Note: the PDK is modified. The flow below ran on ASAP7 with modified .lib files, in which the cells' delays, pin capacitances and power were randomly rescaled. The results are therefore not those of the original ASAP7. The other PDK files (.lef, .gds, wire RC) are unchanged.

$ cat src/rtl/dense_layer_seq.sv
// rtl/dense_layer_seq.sv - sequential fully-connected layer with saturating MAC and result buffer
// Each lane group takes N_IN+1 MAC cycles (1-cycle ROM latency), one bias cycle and one store cycle.
module dense_layer_seq #(
  parameter int N_IN     = 64,
  parameter int N_OUT    = 48,
  parameter int LANES    = 1,
  parameter int IN_W     = 2,
  parameter int W_W      = 2,
  parameter int B_W      = 4,
  parameter int ACC_W    = 12,
  parameter int OUT_W    = 2,
  parameter int ACT_MODE = 0,
  localparam int WA_W    = $clog2(N_IN*N_OUT/LANES),
  localparam int BA_W    = (N_OUT/LANES > 1) ? $clog2(N_OUT/LANES) : 1,
  localparam int RA_W    = $clog2(N_OUT)
) (
  input  logic                     clk,
  input  logic                     rst_n,
  input  logic                     start,
  input  logic                     abort,
  input  logic [N_IN*IN_W-1:0]     in_flat,
  output logic [WA_W-1:0]          wrom_addr,
  input  logic [LANES*W_W-1:0]     wrom_data,
  output logic [BA_W-1:0]          brom_addr,
  input  logic [LANES*B_W-1:0]     brom_data,
  output logic                     busy,
  output logic                     done,
  output logic                     ovf,
  input  logic [RA_W-1:0]          read_addr,
  output logic [OUT_W-1:0]         read_data
);

  localparam int CNT_W = $clog2(N_IN+1);
  localparam int II_W  = $clog2(N_IN);
  localparam int P_W   = IN_W + W_W;
  localparam logic [CNT_W-1:0] CNT_LAST = CNT_W'(N_IN);
  localparam logic [CNT_W-1:0] CNT_ADDR_LAST = CNT_W'(N_IN-1);
  localparam logic [BA_W-1:0] GRP_LAST = BA_W'(N_OUT/LANES-1);
  localparam logic signed [ACC_W-1:0] O_MAX = ACC_W'((1 <<< (OUT_W-1)) - 1);
  localparam logic signed [ACC_W-1:0] O_MIN = ACC_W'(-(1 <<< (OUT_W-1)));

  typedef enum logic [2:0] {IDLE, MAC, BIAS, STORE, DONE} state_t;

  state_t                   state;
  logic [N_IN*IN_W-1:0]     in_reg;
  logic [CNT_W-1:0]         cnt;
  logic [BA_W-1:0]          grp;
  logic signed [ACC_W-1:0]  acc      [LANES];
  logic signed [ACC_W-1:0]  acc_mac  [LANES];
  logic signed [ACC_W-1:0]  acc_bias [LANES];
  logic signed [P_W-1:0]    prod     [LANES];
  logic [LANES-1:0]         clamp_mac;
  logic [LANES-1:0]         clamp_bias;
  logic [II_W-1:0]          x_sel;
  logic signed [IN_W-1:0]   x_cur;
  logic [OUT_W-1:0]         mem [N_OUT];

  // Top bit of the result flags a clamp; overflow shows as disagreeing top two sum bits.
  function automatic logic [ACC_W:0] sat_add(input logic signed [ACC_W-1:0] a,
                                             input logic signed [ACC_W-1:0] b);
    logic signed [ACC_W:0] s;
    s = {a[ACC_W-1], a} + {b[ACC_W-1], b};
    if (s[ACC_W] != s[ACC_W-1])
      return {1'b1, s[ACC_W], {(ACC_W-1){~s[ACC_W]}}};
    return {1'b0, s[ACC_W-1:0]};
  endfunction

  function automatic logic [OUT_W-1:0] act(input logic signed [ACC_W-1:0] a);
    logic [OUT_W-1:0] r;
    r = '0;
    if (ACT_MODE == 0) begin
      if (a > 0) r = OUT_W'(1);
      else if (a < 0) r = '1;
    end else if (ACT_MODE == 1) begin
      if (a > O_MAX) r = O_MAX[OUT_W-1:0];
      else if (a > 0) r = a[OUT_W-1:0];
    end else begin
      if (a > O_MAX) r = O_MAX[OUT_W-1:0];
      else if (a < O_MIN) r = O_MIN[OUT_W-1:0];
      else r = a[OUT_W-1:0];
    end
    return r;
  endfunction

  // Data arriving in MAC cycle cnt belongs to input index cnt-1.
  assign x_sel = II_W'(cnt - 1'b1);
  assign brom_addr = grp;
  assign read_data = (int'(read_addr) < N_OUT) ? mem[read_addr] : '0;

  always_comb begin
    x_cur = $signed(in_reg[int'(x_sel)*IN_W +: IN_W]);
    clamp_mac = '0;
    clamp_bias = '0;
    for (int l = 0; l < LANES; l++) begin
      prod[l] = x_cur * $signed(wrom_data[l*W_W +: W_W]);
      {clamp_mac[l], acc_mac[l]} = sat_add(acc[l], ACC_W'(prod[l]));
      {clamp_bias[l], acc_bias[l]} = sat_add(acc[l], ACC_W'($signed(brom_data[l*B_W +: B_W])));
    end
  end

  always_ff @(posedge clk or negedge rst_n) begin
    if (!rst_n) begin
      state     <= IDLE;
      busy      <= 1'b0;
      done      <= 1'b0;
      ovf       <= 1'b0;
      wrom_addr <= '0;
      grp       <= '0;
      cnt       <= '0;
      in_reg    <= '0;
      for (int l = 0; l < LANES; l++) acc[l] <= '0;
      for (int j = 0; j < N_OUT; j++) mem[j] <= '0;
    end else if (abort) begin
      state <= IDLE;
      busy  <= 1'b0;
      done  <= 1'b0;
    end else begin
      case (state)
        IDLE, DONE: if (start) begin
          in_reg    <= in_flat;
          grp       <= '0;
          cnt       <= '0;
          wrom_addr <= '0;
          for (int l = 0; l < LANES; l++) acc[l] <= '0;
          busy      <= 1'b1;
          done      <= 1'b0;
          ovf       <= 1'b0;
          state     <= MAC;
        end
        MAC: begin
          if (cnt != '0) begin
            for (int l = 0; l < LANES; l++) acc[l] <= acc_mac[l];
            if (|clamp_mac) ovf <= 1'b1;
          end
          if (cnt == CNT_LAST) begin
            state <= BIAS;
          end else begin
            cnt <= cnt + 1'b1;
            if (cnt < CNT_ADDR_LAST) wrom_addr <= wrom_addr + 1'b1;
          end
        end
        BIAS: begin
          for (int l = 0; l < LANES; l++) acc[l] <= acc_bias[l];
          if (|clamp_bias) ovf <= 1'b1;
          state <= STORE;
        end
        STORE: begin
          for (int l = 0; l < LANES; l++) mem[int'(grp)*LANES + l] <= act(acc[l]);
          if (grp == GRP_LAST) begin
            busy  <= 1'b0;
            done  <= 1'b1;
            state <= DONE;
          end else begin
            grp       <= grp + 1'b1;
            cnt       <= '0;
            wrom_addr <= wrom_addr + 1'b1;
            for (int l = 0; l < LANES; l++) acc[l] <= '0;
            state     <= MAC;
          end
        end
        default: state <= IDLE;
      endcase
    end
  end

endmodule
$ cat config.mk
export PLATFORM = asap7
export DESIGN_NAME = dense_layer_seq
export DESIGN_NICKNAME = d
export VERILOG_FILES = /design/src/rtl/dense_layer_seq.sv
export SDC_FILE = /design/constraint.sdc
export NUM_CORES = 1
export LEC_CHECK = 0
export BC_NLDM_LIB_FILES = /design/modified/asap7sc7p5t_AO_RVT_FF_nldm_211120.lib /design/modified/asap7sc7p5t_INVBUF_RVT_FF_nldm_220122.lib /design/modified/asap7sc7p5t_OA_RVT_FF_nldm_211120.lib /design/modified/asap7sc7p5t_SIMPLE_RVT_FF_nldm_211120.lib /design/modified/asap7sc7p5t_SEQ_RVT_FF_nldm_220123.lib
export BUFFER_PORTS_ARGS = -buffer_cell BUFx4_ASAP7_75t_R
export CAP_MARGIN = 20
export CORE_MARGIN = 3
export CORE_UTILIZATION = 55
export CORNER = BC
export DETAILED_ROUTE_END_ITERATION = 6
export PLACE_DENSITY = 0.79
export SYNTH_ARGS = -nofsm -noshare
export SYNTH_HDL_FRONTEND = slang
export SYNTH_SLANG_ARGS = --single-unit
export TNS_END_PERCENT = 100
$ cat constraint.sdc
# times in ps, capacitances in fF
create_clock -name clk -period 751 [get_ports clk]
set_input_delay 112.65 -clock clk [delete_from_list [all_inputs] [get_ports clk]]
set_output_delay 112.65 -clock clk [all_outputs]
set_load 5 [all_outputs]
$ cat asap7_excerpts/config.mk
# Excerpt of asap7/config.mk
# The design's config.mk overrides what is set with ?=.
export DONT_USE_CELLS          = *x1p*_ASAP7* *xp*_ASAP7*
export DONT_USE_CELLS          += SDF* ICG*
export MIN_ROUTING_LAYER       ?= M2
export MIN_CLK_ROUTING_LAYER   ?= M4
export MAX_ROUTING_LAYER       ?= M7
$ cat asap7_excerpts/tech.lef
# Excerpt of asap7/lef/asap7_tech_1x_201209.lef
LAYER M2
  TYPE ROUTING ;
  DIRECTION HORIZONTAL ;
  WIDTH 0.018 ;
  PITCH 0.045 0.036 ;
END M2
LAYER M3
  TYPE ROUTING ;
  DIRECTION VERTICAL ;
  PITCH 0.036 ;
  WIDTH 0.018 ;
END M3
LAYER M4
  TYPE ROUTING ;
  DIRECTION HORIZONTAL ;
  PITCH 0.048 ;
  WIDTH 0.024 ;
END M4
LAYER M5
  TYPE ROUTING ;
  DIRECTION VERTICAL ;
  PITCH 0.048 ;
  WIDTH 0.024 ;
END M5
LAYER M6
  TYPE ROUTING ;
  DIRECTION HORIZONTAL ;
  PITCH 0.064 ;
  WIDTH 0.032 ;
END M6
LAYER M7
  TYPE ROUTING ;
  DIRECTION VERTICAL ;
  PITCH 0.064 ;
  WIDTH 0.032 ;
  TYPE ROUTING ;
  DIRECTION VERTICAL ;
END M7
# Excerpt of asap7/lef/asap7sc7p5t_28_R_1x_220121a.lef
SITE asap7sc7p5t
  CLASS CORE ;
  SIZE 0.054 BY 0.270 ;
END asap7sc7p5t
$ cat asap7_excerpts/setRC.tcl
# Excerpt of asap7/setRC.tcl
# Resistance in kohm and capacitance in fF, per um of wire. Final timing uses extracted values instead.
set_layer_rc -layer M2 -resistance 4.62311E-02 -capacitance 1.84542E-01
set_layer_rc -layer M3 -resistance 3.63251E-02 -capacitance 1.53955E-01
set_layer_rc -layer M4 -resistance 2.03083E-02 -capacitance 1.89434E-01
set_layer_rc -layer M5 -resistance 1.93005E-02 -capacitance 1.71593E-01
set_layer_rc -layer M6 -resistance 1.18619E-02 -capacitance 1.76146E-01
set_layer_rc -layer M7 -resistance 1.25311E-02 -capacitance 1.47030E-01
set_wire_rc -signal -resistance 3.23151E-02 -capacitance 1.73323E-01
set_wire_rc -clock -resistance 5.13971E-02 -capacitance 1.44549E-01
$ cat asap7_excerpts/modified/cells.lib
/* modified .lib (not the original values) */
/* An excerpt, not the whole library; the values are the modified ones that the flow read. Cells:
   for some kinds of gate, the type with the most total area after synthesis. It also covers part of
   the worst setup path after synthesis. Delay tables are given for some arcs of that path, cut to
   the rows and columns near its slews and loads. Of an arc's conditions, only those that set its
   delay on the path are kept. The other tables are samples, cut to their first index points. All
   files have the units and conditions of the first. Everything else is left out. */
/* /design/modified/asap7sc7p5t_AO_RVT_FF_nldm_211120.lib (modified) */
library (asap7sc7p5t_AO_RVT_FF_nldm_211120) {
  delay_model : table_lookup;
  capacitive_load_unit (1,ff);
  leakage_power_unit : "1pW";
  time_unit : "1ps";
  voltage_unit : "1V";
  nom_voltage : 0.77;
  lu_table_template (delay_template_7x7_x1) {
    variable_1 : input_net_transition;
    variable_2 : total_output_net_capacitance;
  }
  power_lut_template (power_template_7x7_x1) {
    variable_1 : input_transition_time;
    variable_2 : total_output_net_capacitance;
  }
  cell (AO21x1_ASAP7_75t_R) {
    area : 0.08748;
    leakage_power () {
      value : 47.5688;
    }
    pin (Y) {
      direction : output;
      function : "(A1 * A2) + (B)";
      timing () {
        related_pin : "B";
        timing_sense : positive_unate;
        timing_type : combinational;
        when : "(!A1 * A2)";
        cell_fall (delay_template_7x7_x1) {
          index_1 ("5, 10");
          index_2 ("0.72, 1.44");
          values ( \
            "18.7324, 21.4611", \
            "20.1259, 22.8567" \
          );
        }
      }
      internal_power () {
        related_pin : "B";
        when : "(!A1 * !A2)";
        rise_power (power_template_7x7_x1) {
          index_1 ("5, 10");
          index_2 ("0.72, 1.44");
          values ( \
            "0.211757, 0.221719", \
            "0.201589, 0.209787" \
          );
        }
      }
    }
    pin (A1) {
      direction : input;
      capacitance : 0.545607;
    }
    pin (A2) {
      direction : input;
      capacitance : 0.558072;
    }
    pin (B) {
      direction : input;
      capacitance : 0.558327;
    }
  }
}
/* /design/modified/asap7sc7p5t_INVBUF_RVT_FF_nldm_220122.lib (modified) */
library (asap7sc7p5t_INVBUF_RVT_FF_nldm_211120) {
  lu_table_template (delay_template_7x7_x1) {
    variable_1 : input_net_transition;
    variable_2 : total_output_net_capacitance;
  }
  cell (BUFx2_ASAP7_75t_R) {
    area : 0.0729;
    leakage_power () {
      value : 41.7497;
    }
    pin (Y) {
      direction : output;
      function : "A";
    }
    pin (A) {
      direction : input;
      capacitance : 0.438552;
    }
  }
  cell (BUFx3_ASAP7_75t_R) {
    area : 0.08748;
    pin (Y) {
      direction : output;
      function : "A";
      timing () {
        related_pin : "A";
        timing_sense : positive_unate;
        timing_type : combinational;
        cell_fall (delay_template_7x7_x1) {
          index_1 ("5, 10, 20, 40");
          index_2 ("5.76, 11.52");
          values ( \
            "26.7334, 34.5057", \
            "29.3388, 37.1142", \
            "34.3375, 42.1336", \
            "42.1663, 50.1158" \
          );
        }
      }
    }
    pin (A) {
      direction : input;
      capacitance : 0.52707;
    }
  }
  cell (INVx1_ASAP7_75t_R) {
    area : 0.04374;
    leakage_power () {
      value : 19.5697;
    }
    pin (Y) {
      direction : output;
      function : "!A";
      timing () {
        related_pin : "A";
        timing_sense : negative_unate;
        timing_type : combinational;
        cell_fall (delay_template_7x7_x1) {
          index_1 ("40, 80");
          index_2 ("0.72, 1.44");
          values ( \
            "15.3357, 21.3474", \
            "19.034, 27.101" \
          );
        }
      }
    }
    pin (A) {
      direction : input;
      capacitance : 0.772599;
    }
  }
}
/* /design/modified/asap7sc7p5t_OA_RVT_FF_nldm_211120.lib (modified) */
library (asap7sc7p5t_OA_RVT_FF_nldm_211120) {
  lu_table_template (delay_template_7x7_x1) {
    variable_1 : input_net_transition;
    variable_2 : total_output_net_capacitance;
  }
  cell (OA21x2_ASAP7_75t_R) {
    area : 0.10206;
    leakage_power () {
      value : 47.3572;
    }
    pin (Y) {
      direction : output;
      function : "(A1 * B) + (A2 * B)";
      timing () {
        related_pin : "B";
        timing_sense : positive_unate;
        timing_type : combinational;
        when : "(A1 * !A2)";
        cell_fall (delay_template_7x7_x1) {
          index_1 ("5, 10");
          index_2 ("1.44, 2.88");
          values ( \
            "18.2027, 21.3608", \
            "20.617, 23.7767" \
          );
        }
      }
    }
    pin (A1) {
      direction : input;
      capacitance : 0.476135;
    }
    pin (A2) {
      direction : input;
      capacitance : 0.499337;
    }
    pin (B) {
      direction : input;
      capacitance : 0.489967;
    }
  }
}
/* /design/modified/asap7sc7p5t_SIMPLE_RVT_FF_nldm_211120.lib (modified) */
library (asap7sc7p5t_SIMPLE_RVT_FF_nldm_250407) {
  lu_table_template (delay_template_7x7) {
    variable_1 : input_net_transition;
    variable_2 : total_output_net_capacitance;
  }
  power_lut_template (power_template_7x7) {
    variable_1 : input_transition_time;
    variable_2 : total_output_net_capacitance;
  }
  cell (AND2x2_ASAP7_75t_R) {
    area : 0.08748;
    cell_leakage_power : 64.8865;
    leakage_power () {
      value : 64.8865;
    }
    pin (Y) {
      direction : output;
      function : "(A * B)";
      timing () {
        related_pin : "A";
        timing_sense : positive_unate;
        timing_type : combinational;
        cell_fall (delay_template_7x7) {
          index_1 ("10, 20, 40");
          index_2 ("1.44, 2.88");
          values ( \
            "19.9527, 22.6828", \
            "23.977, 26.7085", \
            "30.3487, 33.2007" \
          );
        }
      }
    }
    pin (A) {
      direction : input;
      capacitance : 0.571182;
    }
    pin (B) {
      direction : input;
      capacitance : 0.582781;
    }
  }
  cell (FAx1_ASAP7_75t_R) {
    area : 0.20412;
    cell_leakage_power : 97.4381;
    leakage_power () {
      value : 97.4381;
    }
    pin (CON) {
      direction : output;
      function : "(!A * !B) + (!A * !CI) + (!B * !CI)";
    }
    pin (SN) {
      direction : output;
      function : "(A * B * !CI) + (A * !B * CI) + (!A * B * CI) + (!A * !B * !CI)";
      timing () {
        related_pin : "CI";
        timing_sense : non_unate;
        timing_type : combinational;
        cell_rise (delay_template_7x7) {
          index_1 ("5, 10, 20");
          index_2 ("0.72, 1.44, 2.88, 5.76");
          values ( \
            "24.5399, 33.1019, 50.0152, 83.6796", \
            "25.8812, 34.5022, 51.469, 85.1804", \
            "28.4281, 37.2411, 54.3524, 88.1196" \
          );
        }
      }
    }
    pin (A) {
      direction : input;
      capacitance : 1.69592;
    }
    pin (B) {
      direction : input;
      capacitance : 1.86084;
    }
    pin (CI) {
      direction : input;
      capacitance : 1.37057;
    }
  }
  cell (NAND2x1_ASAP7_75t_R) {
    area : 0.08748;
    cell_leakage_power : 33.5905;
    leakage_power () {
      value : 33.5905;
    }
    pin (Y) {
      direction : output;
      function : "(!A) + (!B)";
      timing () {
        related_pin : "B";
        timing_sense : negative_unate;
        timing_type : combinational;
        cell_rise (delay_template_7x7) {
          index_1 ("10, 20");
          index_2 ("1.44, 2.88");
          values ( \
            "11.2055, 15.6959", \
            "14.5092, 19.5092" \
          );
        }
      }
      internal_power () {
        related_pin : "B";
        rise_power (power_template_7x7) {
          index_1 ("5, 10, 20");
          index_2 ("0.72, 1.44");
          values ( \
            "0.435107, 0.475712", \
            "0.396843, 0.432072", \
            "0.383316, 0.404391" \
          );
        }
      }
    }
    pin (A) {
      direction : input;
      capacitance : 0.863184;
    }
    pin (B) {
      direction : input;
      capacitance : 0.86444;
    }
  }
  cell (NOR2x1_ASAP7_75t_R) {
    area : 0.08748;
    cell_leakage_power : 24.3126;
    leakage_power () {
      value : 24.3126;
    }
    pin (Y) {
      direction : output;
      function : "(!A * !B)";
      timing () {
        related_pin : "A";
        timing_sense : negative_unate;
        timing_type : combinational;
        cell_fall (delay_template_7x7) {
          index_1 ("20, 40");
          index_2 ("0.72, 1.44");
          values ( \
            "10.8762, 13.1833", \
            "14.0002, 17.0364" \
          );
        }
      }
    }
    pin (A) {
      direction : input;
      capacitance : 0.882446;
    }
    pin (B) {
      direction : input;
      capacitance : 0.894394;
    }
  }
  cell (OR2x2_ASAP7_75t_R) {
    area : 0.08748;
    pin (Y) {
      direction : output;
      function : "(A) + (B)";
      timing () {
        related_pin : "B";
        timing_sense : positive_unate;
        timing_type : combinational;
        cell_fall (delay_template_7x7) {
          index_1 ("10, 20");
          index_2 ("1.44, 2.88");
          values ( \
            "27.2822, 31.0576", \
            "31.9471, 35.7015" \
          );
        }
      }
    }
    pin (A) {
      direction : input;
      capacitance : 0.631531;
    }
    pin (B) {
      direction : input;
      capacitance : 0.629246;
    }
  }
  cell (OR3x1_ASAP7_75t_R) {
    area : 0.08748;
    cell_leakage_power : 45.1402;
    leakage_power () {
      value : 45.1402;
    }
    pin (Y) {
      direction : output;
      function : "(A) + (B) + (C)";
    }
    pin (A) {
      direction : input;
      capacitance : 0.719065;
    }
    pin (B) {
      direction : input;
      capacitance : 0.674506;
    }
    pin (C) {
      direction : input;
      capacitance : 0.710895;
    }
  }
  cell (TIEHIx1_ASAP7_75t_R) {
    area : 0.04374;
    cell_leakage_power : 0.596744;
    leakage_power () {
      value : 0.596744;
    }
    pin (H) {
      direction : output;
      function : "1";
    }
  }
  cell (XNOR2x2_ASAP7_75t_R) {
    area : 0.16038;
    cell_leakage_power : 61.746;
    leakage_power () {
      value : 61.746;
    }
    pin (Y) {
      direction : output;
      function : "(A * B) + (!A * !B)";
      timing () {
        related_pin : "A";
        timing_sense : non_unate;
        timing_type : combinational;
        cell_rise (delay_template_7x7) {
          index_1 ("5, 10");
          index_2 ("1.44, 2.88, 5.76");
          values ( \
            "20.5279, 22.7727, 26.8028", \
            "21.6718, 23.9219, 27.9479" \
          );
        }
      }
    }
    pin (A) {
      direction : input;
      capacitance : 1.12553;
    }
    pin (B) {
      direction : input;
      capacitance : 1.05491;
    }
  }
}
/* /design/modified/asap7sc7p5t_SEQ_RVT_FF_nldm_220123.lib (modified) */
library (asap7sc7p5t_SEQ_RVT_FF_nldm_220123) {
  lu_table_template (delay_template_7x7) {
    variable_1 : input_net_transition;
    variable_2 : total_output_net_capacitance;
  }
  power_lut_template (passive_power_template_7x1) {
    variable_1 : input_transition_time;
  }
  cell (DFFASRHQNx1_ASAP7_75t_R) {
    area : 0.37908;
    leakage_power () {
      value : 101.056;
    }
    pin (QN) {
      direction : output;
      function : "IQN";
      timing () {
        related_pin : "CLK";
        timing_sense : non_unate;
        timing_type : rising_edge;
        cell_fall (delay_template_7x7) {
          index_1 ("5, 10");
          index_2 ("2.88, 5.76");
          values ( \
            "56.5755, 68.2318", \
            "58.4363, 70.0891" \
          );
        }
      }
    }
    pin (CLK) {
      direction : input;
      capacitance : 0.543404;
      internal_power () {
        when : "(!D * !RESETN * !SETN * !QN)";
        rise_power (passive_power_template_7x1) {
          index_1 ("5, 10, 20");
          values ( \
            "0.42147, 0.415372, 0.409465" \
          );
        }
      }
    }
    pin (D) {
      direction : input;
      capacitance : 0.673303;
    }
    pin (RESETN) {
      direction : input;
      capacitance : 0.867142;
    }
    pin (SETN) {
      direction : input;
      capacitance : 1.25762;
    }
    ff (IQN,IQNN) {
      clear : "!SETN";
      clocked_on : "CLK";
      next_state : "!D";
      preset : "!RESETN";
    }
  }
}
Results with the modified .lib:
**Yosys cells after proc, flatten, opt, wreduce, memory -nomap -nowiden**

Index checks and enable logic that the tools add are counted.

- Flip-flop bits (word level): 267
- Input bits: 144
- Output and inout port bits: 23
- Logic and storage cells: 162

- Shifts and indexed selects: 1
- Equal/unequal tests: 18
- $lt $le $gt $ge: 7
- Bitwise logic cells: 5
- Multiply operators: 1
- Mux-type cells: 49
- $add $sub $neg: 6
- Reduce and logical (&&, ||, !) cells: 18

Operator list:

| cell | number |
|---|---|
| 128-bit by 8-bit variable part select with 2-bit output | 1 |
| 96-bit bitwise mux | 1 |
| 12-bit 2-to-1 mux | 6 |
| 13-bit 2-to-1 mux | 4 |
| 12-bit one-hot mux with 4 select lines | 1 |
| 12-bit one-hot mux with 3 select lines | 1 |
| 32-bit by 7-bit >= comparator with 1-bit output, second input constant | 1 |
| 32-bit by 1-bit < comparator with 1-bit output, second input constant | 1 |
| 6-bit inverter with 32-bit output | 1 |
| 12-bit by 4-bit adder with 13-bit output | 2 |
| 7-bit 2-to-1 mux | 3 |
| 7-bit one-hot mux with 3 select lines | 1 |
| 2-bit 2-to-1 mux | 8 |
| 2-bit != test, second input constant | 7 |
| 12-bit by 1-bit adder with 12-bit output, second input constant | 1 |
| 2-bit binary-select mux with 6-bit select | 1 |
| 2-bit demux with 6-bit select | 1 |
| 12-bit by 1-bit greater-than comparator with 1-bit output, second input constant | 1 |
| 12-bit by 1-bit < comparator with 1-bit output, second input constant | 1 |
| 3-bit 2-to-1 mux | 4 |
| 6-bit 2-to-1 mux | 2 |
| 3-bit one-hot mux with 4 select lines | 1 |
| 6-bit one-hot mux with 2 select lines | 1 |
| 6-bit AND reduction | 2 |
| other kinds (30) | 52 |

**Logic depth before layout (Yosys ltp)**

- Depth after elaboration: 10
- Gate-level depth with buffers: 24
- Mapped depth without buffers: 20

**Worst setup path after synthesis**

OpenSTA, ideal clock, no wires.

- Path kind: register -> register
- Start: register cnt[1]
- End: register acc[0] (netlist name)
- Cell stages (with the launch flop): 25
- Library setup time: 19.1 ps
- Period minus slack after synthesis: 795.3 ps
- Required time: 731.9 ps
- Path buffers: 4
- Arrival: 776.2 ps
- Setup slack: -44.3 ps
- Cell sequence: DFFASRHQNx1 BUFx4f BUFx3 BUFx6f BUFx3 AND2x2 AO21x1 AND2x2 OR4x1 AO32x1 OR2x2 OA21x2 AND2x2 FAx1 INVx1 OA211x2 NAND2x1 OA222x2 NOR2x1 AO22x1 OAI21x1 AOI221x1 OA31x2 OA211x2 AOI22x1

- Word-level cells in the longest chain between the ends: 9
- Elaborated cells on any way between the ends: 14
- Classes of those cells: add/sub: 2; mul: 1; eq/ne: 2; shift: 1; mux: 5; bitwise: 1; reduce/logical: 2

RTL lines:

| what | line | RTL |
|---|---|---|
| start, declared | 46 | `logic [CNT_W-1:0] cnt;` |
| start signal, assigned | 138 | `cnt <= cnt + 1'b1;` |
| 6-bit by 1-bit subtractor with 6-bit output | 86 | `assign x_sel = II_W'(cnt - 1'b1);` |
| 128-bit by 8-bit variable part select with 2-bit output | 91 | `x_cur = $signed(in_reg[int'(x_sel)*IN_W +: IN_W]);` |
| 2-bit by 2-bit multiplier with 4-bit output | 95 | `prod[l] = x_cur * $signed(wrom_data[l*W_W +: W_W]);` |
| 12-bit by 4-bit adder with 13-bit output | 62 | `s = {a[ACC_W-1], a} + {b[ACC_W-1], b};` |
| 1-bit != test / 1-bit inverter (equally long branches) | 63, 64 |  |
| 1-bit 2-to-1 mux / 13-bit 2-to-1 mux (equally long branches) | 63 | `if (s[ACC_W] != s[ACC_W-1])` |
| 13-bit 2-to-1 mux | 65 | `return {1'b0, s[ACC_W-1:0]};` |
| 12-bit 2-to-1 mux | 131 | `if (cnt != '0) begin` |
| 12-bit one-hot mux with 4 select lines | 118 | `case (state)` |
| end, declared | 48 | `logic signed [ACC_W-1:0] acc [LANES];` |

Several ways; a longest one is shown, not always the timed one. The select of a mux whose other input is x is not followed.
A chain may end at the register's enable or synchronous reset.

**Final worst setup path**

- Start: register cnt[0]
- End: register acc[0] (netlist name)

The elaborated chain is that of the path after synthesis.

**Cells and area after synthesis, for the excerpt's cell types**

Cells by type:

| cell | number | total area (µm²) |
|---|---|---|
| DFFASRHQNx1 | 267 | 101.214 |
| AO21x1 | 233 | 20.383 |
| NAND2x1 | 162 | 14.172 |
| NOR2x1 | 146 | 12.772 |
| OA21x2 | 118 | 12.043 |
| OR3x1 | 93 | 8.136 |
| BUFx2 | 111 | 8.092 |
| XNOR2x2 | 38 | 6.094 |
| INVx1 | 119 | 5.205 |
| AND2x2 | 57 | 4.986 |
| OR2x2 | 20 | 1.750 |
| FAx1 | 4 | 0.816 |
| BUFx3 | 6 | 0.525 |
| TIEHIx1 | 1 | 0.044 |
| other types (33) | 305 | 36.989 |
| total | 1680 | 233.222 |

**Worst setup path after synthesis, arc by arc**

OpenSTA, ideal clock, no wires.

- Path kind: register -> register
- Clock arrival at the launching flip-flop: 0.0 ps

Arcs:

| cell | pins | edges | slew at the input (ps) | fanout | load (fF) | cell delay (ps) |
|---|---|---|---|---|---|---|
| DFFASRHQNx1 | CLK->QN | rise->fall | 0.0 | 4 | 4.12 | 59.7 |
| BUFx4f | A->Y | fall->fall | 39.6 | 10 | 6.65 | 40.4 |
| BUFx3 | A->Y | fall->fall | 20.6 | 10 | 7.35 | 36.7 |
| BUFx6f | A->Y | fall->fall | 25.2 | 10 | 6.41 | 31.7 |
| BUFx3 | A->Y | fall->fall | 15.3 | 10 | 6.00 | 32.3 |
| AND2x2 | A->Y | fall->fall | 21.5 | 1 | 0.56 | 22.8 |
| AO21x1 | B->Y | fall->fall | 6.6 | 1 | 0.58 | 18.7 |
| AND2x2 | B->Y | fall->fall | 8.9 | 1 | 0.67 | 17.0 |
| OR4x1 | C->Y | fall->fall | 6.9 | 1 | 0.45 | 37.4 |
| AO32x1 | A3->Y | fall->fall | 13.1 | 3 | 2.01 | 34.8 |
| OR2x2 | B->Y | fall->fall | 18.5 | 1 | 0.48 | 28.7 |
| OA21x2 | B->Y | fall->fall | 8.9 | 3 | 1.79 | 20.9 |
| AND2x2 | B->Y | fall->fall | 13.3 | 1 | 1.37 | 20.0 |
| FAx1 | CI->SN | fall->rise | 8.6 | 3 | 2.60 | 47.8 |
| INVx1 | A->Y | rise->fall | 55.3 | 2 | 1.00 | 19.4 |
| OA211x2 | A2->Y | fall->fall | 25.5 | 2 | 1.73 | 42.0 |
| NAND2x1 | B->Y | fall->rise | 17.5 | 2 | 1.46 | 13.8 |
| OA222x2 | B2->Y | rise->rise | 17.1 | 4 | 3.02 | 46.0 |
| NOR2x1 | A->Y | rise->fall | 24.4 | 2 | 0.97 | 12.4 |
| AO22x1 | B2->Y | fall->fall | 13.3 | 3 | 1.71 | 28.3 |
| OAI21x1 | A2->Y | fall->rise | 16.1 | 2 | 1.80 | 18.9 |
| AOI221x1 | A1->Y | rise->fall | 30.9 | 5 | 3.86 | 41.5 |
| OA31x2 | A2->Y | fall->fall | 60.6 | 5 | 3.98 | 43.9 |
| OA211x2 | C->Y | fall->fall | 24.2 | 1 | 1.10 | 47.8 |
| AOI22x1 | B2->Y | fall->rise | 15.2 | 1 | 0.67 | 13.4 |

- Arrival: 776.2 ps
- Required time: 731.9 ps
- Setup slack: -44.3 ps

Results with the modified .lib:
==> metrics.csv <==
stage;metric;value;unit
floorplanning;fp.dieW;26.6;um
floorplanning;num_io_pins;167;
sta;post-route-period-util;99.8;%
detailed_routing;drt_pass1_iterations;4;
clock_tree;cts_buffers;41;
global_routing;track_usage;9.36;%
cells_and_area;antennaDiodeCount;0;
sta;maxSlewViolCount;0;
detailed_routing;routed_via_density;7.72;
placed_design;pre_cts_slack;-16.5;ps
clock_tree;clkLatencyLatePin;127;ps
sta;max-slew-margin-rel;23.0;%
synth;ys_ff_latch;267;
sta;tightestPinTransition;246;ps
global_routing;grt_pass1_vias;15600;
detailed_routing;initialDrtViolationCount;580;
critical_path;cp-end-kind;flip-flop;
clock_tree;cts_sinks;267;
detailed_routing;routed_wl;5740;um
cells_and_area;nets;2238;
floorplanning;start_util;56.1;%
power_and_ir_drop;power_density;11000;nW/um^2
critical_path;cp_slowest_stage_delay;74;ps
placed_design;port_buffers;166;
synth;synth_ff_type;DFFASRHQNx1;
synth;ys_types;47;
sta;finalCriticalPeriod;750;ps
sta;finalWorstSetupSlack;1.18;ps
power_and_ir_drop;p_sw_share;28.6;%
floorplanning;placementRows;75;
cells_and_area;fin_area;274;sq um
detailed_routing;vias;17500;
sta;holdWs;13.6;ps
cells_and_area;fin_util;65.9;%
synth;netlist_instances;1680;
critical_path;path_class;reg2reg;
power_and_ir_drop;clkPwrFrac;23.5;%
placed_design;hpwl;4180;um
global_routing;grt-ovfl-total;0;
detailed_routing;wl_per_cell;2.53;um
sta;fin_tns_setup;0;ps
synth;syn_avg_cell_area;0.139;sq um
critical_path;worstPathCellList;BUFx6f > BUFx3 > BUFx3 > AO211x2 > AND4x1 > OR4x1 > AO32x1 > OR2x2 > OA21x2 > AND2x2 > FAx1 > BUFx3 > FAx1 > BUFx3 > NAND2x1 > AO211x2 > AND4x1 > OR4x1 > OA22x2 > OA31x2 > OA211x2 > AOI22x1;
power_and_ir_drop;p_comb_share;47.3;%
flow_run;drv_cap;0;
power_and_ir_drop;power.total;3.01;mW
clock_tree;clockBufferDepth;3;
critical_path;start_kind;flip-flop;
placed_design;place_inst;2163;
cells_and_area;drive_gt1_share;30.5;%
power_and_ir_drop;switching_power;0.863;mW
cells_and_area;area_growth;17.4;%
floorplanning;dieArea;707;sq um
worst_hold_path;hold_path.class;in2reg;
status;status;completed;
detailed_routing;drcViolationCount;0;
synth;syn_area;233;sq um
clock_tree;path_clk_slew;19;ps
critical_path;critPathArrivalTime;853;ps
clock_tree;root_buffer;BUFx4;
floorplanning;die_h;26.6;um
placed_design;place_area;260;sq um
power_and_ir_drop;p_leak;78.0;nW
floorplanning;core;416;sq um
clock_tree;cts_max_level;2;
global_routing;grt_pass1_wl;8590;um
power_and_ir_drop;ir_drop;4490;uV
power_and_ir_drop;sequentialPowerShare;29.2;%
sta;hold_viol_final;0;
global_routing;grt_max_degree;92;
power_and_ir_drop;cellInternalPower;2.15;mW
critical_path;worst-path-max-fanout;6;
clock_tree;cts_tree;done;
cells_and_area;finalNonFillerCells;2263;
synth;yosysWarnings;1;
sta;finalSetupViolations;0;
synth;synthArstFlopShare;100;%
critical_path;critPathSlowestCell;DFFASRHQNx1;
cells_and_area;largest_register_ffs;128;
cells_and_area;nFillCells;2091;
sta;maxClockFrequency;1330;MHz
sta;rsz0062_at_grt;yes;
synth;yosysSeqAreaShare;43.4;%
detailed_routing;detail-route-antenna-nets;0;
sta;clock_skew;9.43;ps
placed_design;globalplace.congestion;0.601;
critical_path;critPathRequiredTime;854;ps
critical_path;crit_top_cell;BUFx3;
## worst max-delay path, delay by kind of cell (launching register included)
family	cells	cell delay, ps
AO/OA/AOI/OAI	8	241
AND/OR/NAND/NOR	7	181
buffers and inverters	5	155
flip-flops	1	74
adder cells (fa/ha/maj)	2	72
## final timing paths
check / startpoint / end / slack [ps] / cells past startpoint
max in group asynchronous: rst_n / in_reg[100] / 522 / 4
worst min-delay path: in_flat[39] / in_reg[39] / 14 / 2
worst max-delay path: cnt[0] / acc[0] / 1 / 22
worst min register to register: ovf / ovf / 50 / 1
worst max register to register: cnt[0] / acc[0] / 1 / 22
min in group asynchronous: rst_n / acc[4] / 14 / 2
## cells in the final DEF (no fill, tap or decap), types with 4 or more instances in the layout
| cell type | count |
|---|---|
| OA22x2 | 25 |
| BUFx4 | 170 |
| AO22x1 | 8 |
| TIEHIx1 | 267 |
| OR4x1 | 18 |
| OR2x2 | 21 |
| AOI22x1 | 5 |
| DFFASRHQNx1 | 267 |
| OA21x2 | 118 |
| INVx1 | 119 |
| OAI21x1 | 18 |
| OA211x2 | 61 |
| BUFx3 | 38 |
| INVx4 | 4 |
| AND2x2 | 54 |
| BUFx5 | 16 |
| BUFx8 | 37 |
| FAx1 | 4 |
| NAND2x1 | 160 |
| OAI22x1 | 4 |
| AO221x1 | 6 |
| AND5x1 | 8 |
| AO21x1 | 233 |
| BUFx12 | 5 |
| XOR2x2 | 7 |
| XNOR2x2 | 38 |
| AO32x1 | 17 |
| AOI211x1 | 4 |
| AND3x1 | 43 |
| AND4x1 | 23 |
| OR3x1 | 93 |
| AOI21x1 | 18 |
| BUFx6f | 13 |
| NOR2x1 | 146 |
| OA31x2 | 5 |
## area by class of cell
cell class              instances  area [sq um]  share of cell area [%]
multi-input cells            1168           118                    43.0
flip-flops and latches        267           101                    37.0
repair buffers                222          22.9                    8.37
tie cells                     267          11.7                    4.27
clock buffers                  63          10.0                    3.66
inverters                     123          5.50                    2.01
well taps                     150          4.37                    1.60
clock inverters                 3         0.248                  0.0906
## metal layers
layer | vias up | global-route usage (%) | routed length, um
M1 | 6337 | - | -
M2 | 9521 | 19.3 | 1800
M3 | 1381 | 18.7 | 2780
M4 | 226 | 4.56 | 808
M5 | 4 | 3.39 | 344
M6 | 0 | 0 | 1
M7 | - | 0 | 0
## cell usage after synthesis (3+ instances only)
cell	count	area share, %
AO21x1	233	8.7
OR5x1	3	0.15
AND2x2	57	2.1
AND4x1	23	1.0
AO32x1	17	0.85
AND5x1	8	0.40
NAND2x1	162	6.1
AOI22x1	5	0.31
BUFx2	111	3.5
AOI21x1	18	0.90
BUFx3	6	0.23
OA21x2	118	5.2
AND3x1	44	1.7
BUFx6f	4	0.25
XOR2x2	7	0.48
XNOR2x2	38	2.6
OAI21x1	18	0.90
OA211x2	61	3.1
AO221x1	7	0.44
OR2x2	20	0.75
OR3x1	93	3.5
FAx1	4	0.35
OR4x1	18	0.79
DFFASRHQNx1	267	43
AO22x1	9	0.51
OAI22x1	4	0.25
OA31x2	5	0.47
AOI211x1	4	0.30
MAJx2	3	0.17
OA22x2	25	1.6
NOR2x1	146	5.5
AO211x2	3	0.30
INVx1	119	2.2
## power by group through the flow
stage          logic (mW)  clock network [mW]  registers [mW]
3_5_place_dp         1.32                   0           0.893
2_1_floorplan        1.17                   0           0.819
4_1_cts              1.35               0.710           0.878
5_1_grt              1.47               0.732           0.886
6_report             1.42               0.708           0.880
3_3_place_gp         1.31                   0           0.895
## cells by family (layout without fill, tap and decap cells)
group / count (synthesis) / count (layout) / share of synthesized area [%]
compound gates: 534 / 534 / 24.3
xor+xnor: 45 / 45 / 3.09
fa+ha+maj: 7 / 7 / 0.519
buf+inv: 246 / 411 / 6.40
flops: 267 / 267 / 43.4
other cells: 1 / 267 / 0.0188
simple gates: 580 / 582 / 22.3
## repair_timing
action                     CTS  global route
hold buffers                 1             0
pin swaps                    1             8
setup endpoints to repair    8            12
setup buffers                7            21
hold endpoints to repair     1             0
cloned                       1             3
resized for setup            0             8
Note: power is estimated with default switching activity, not from simulation.
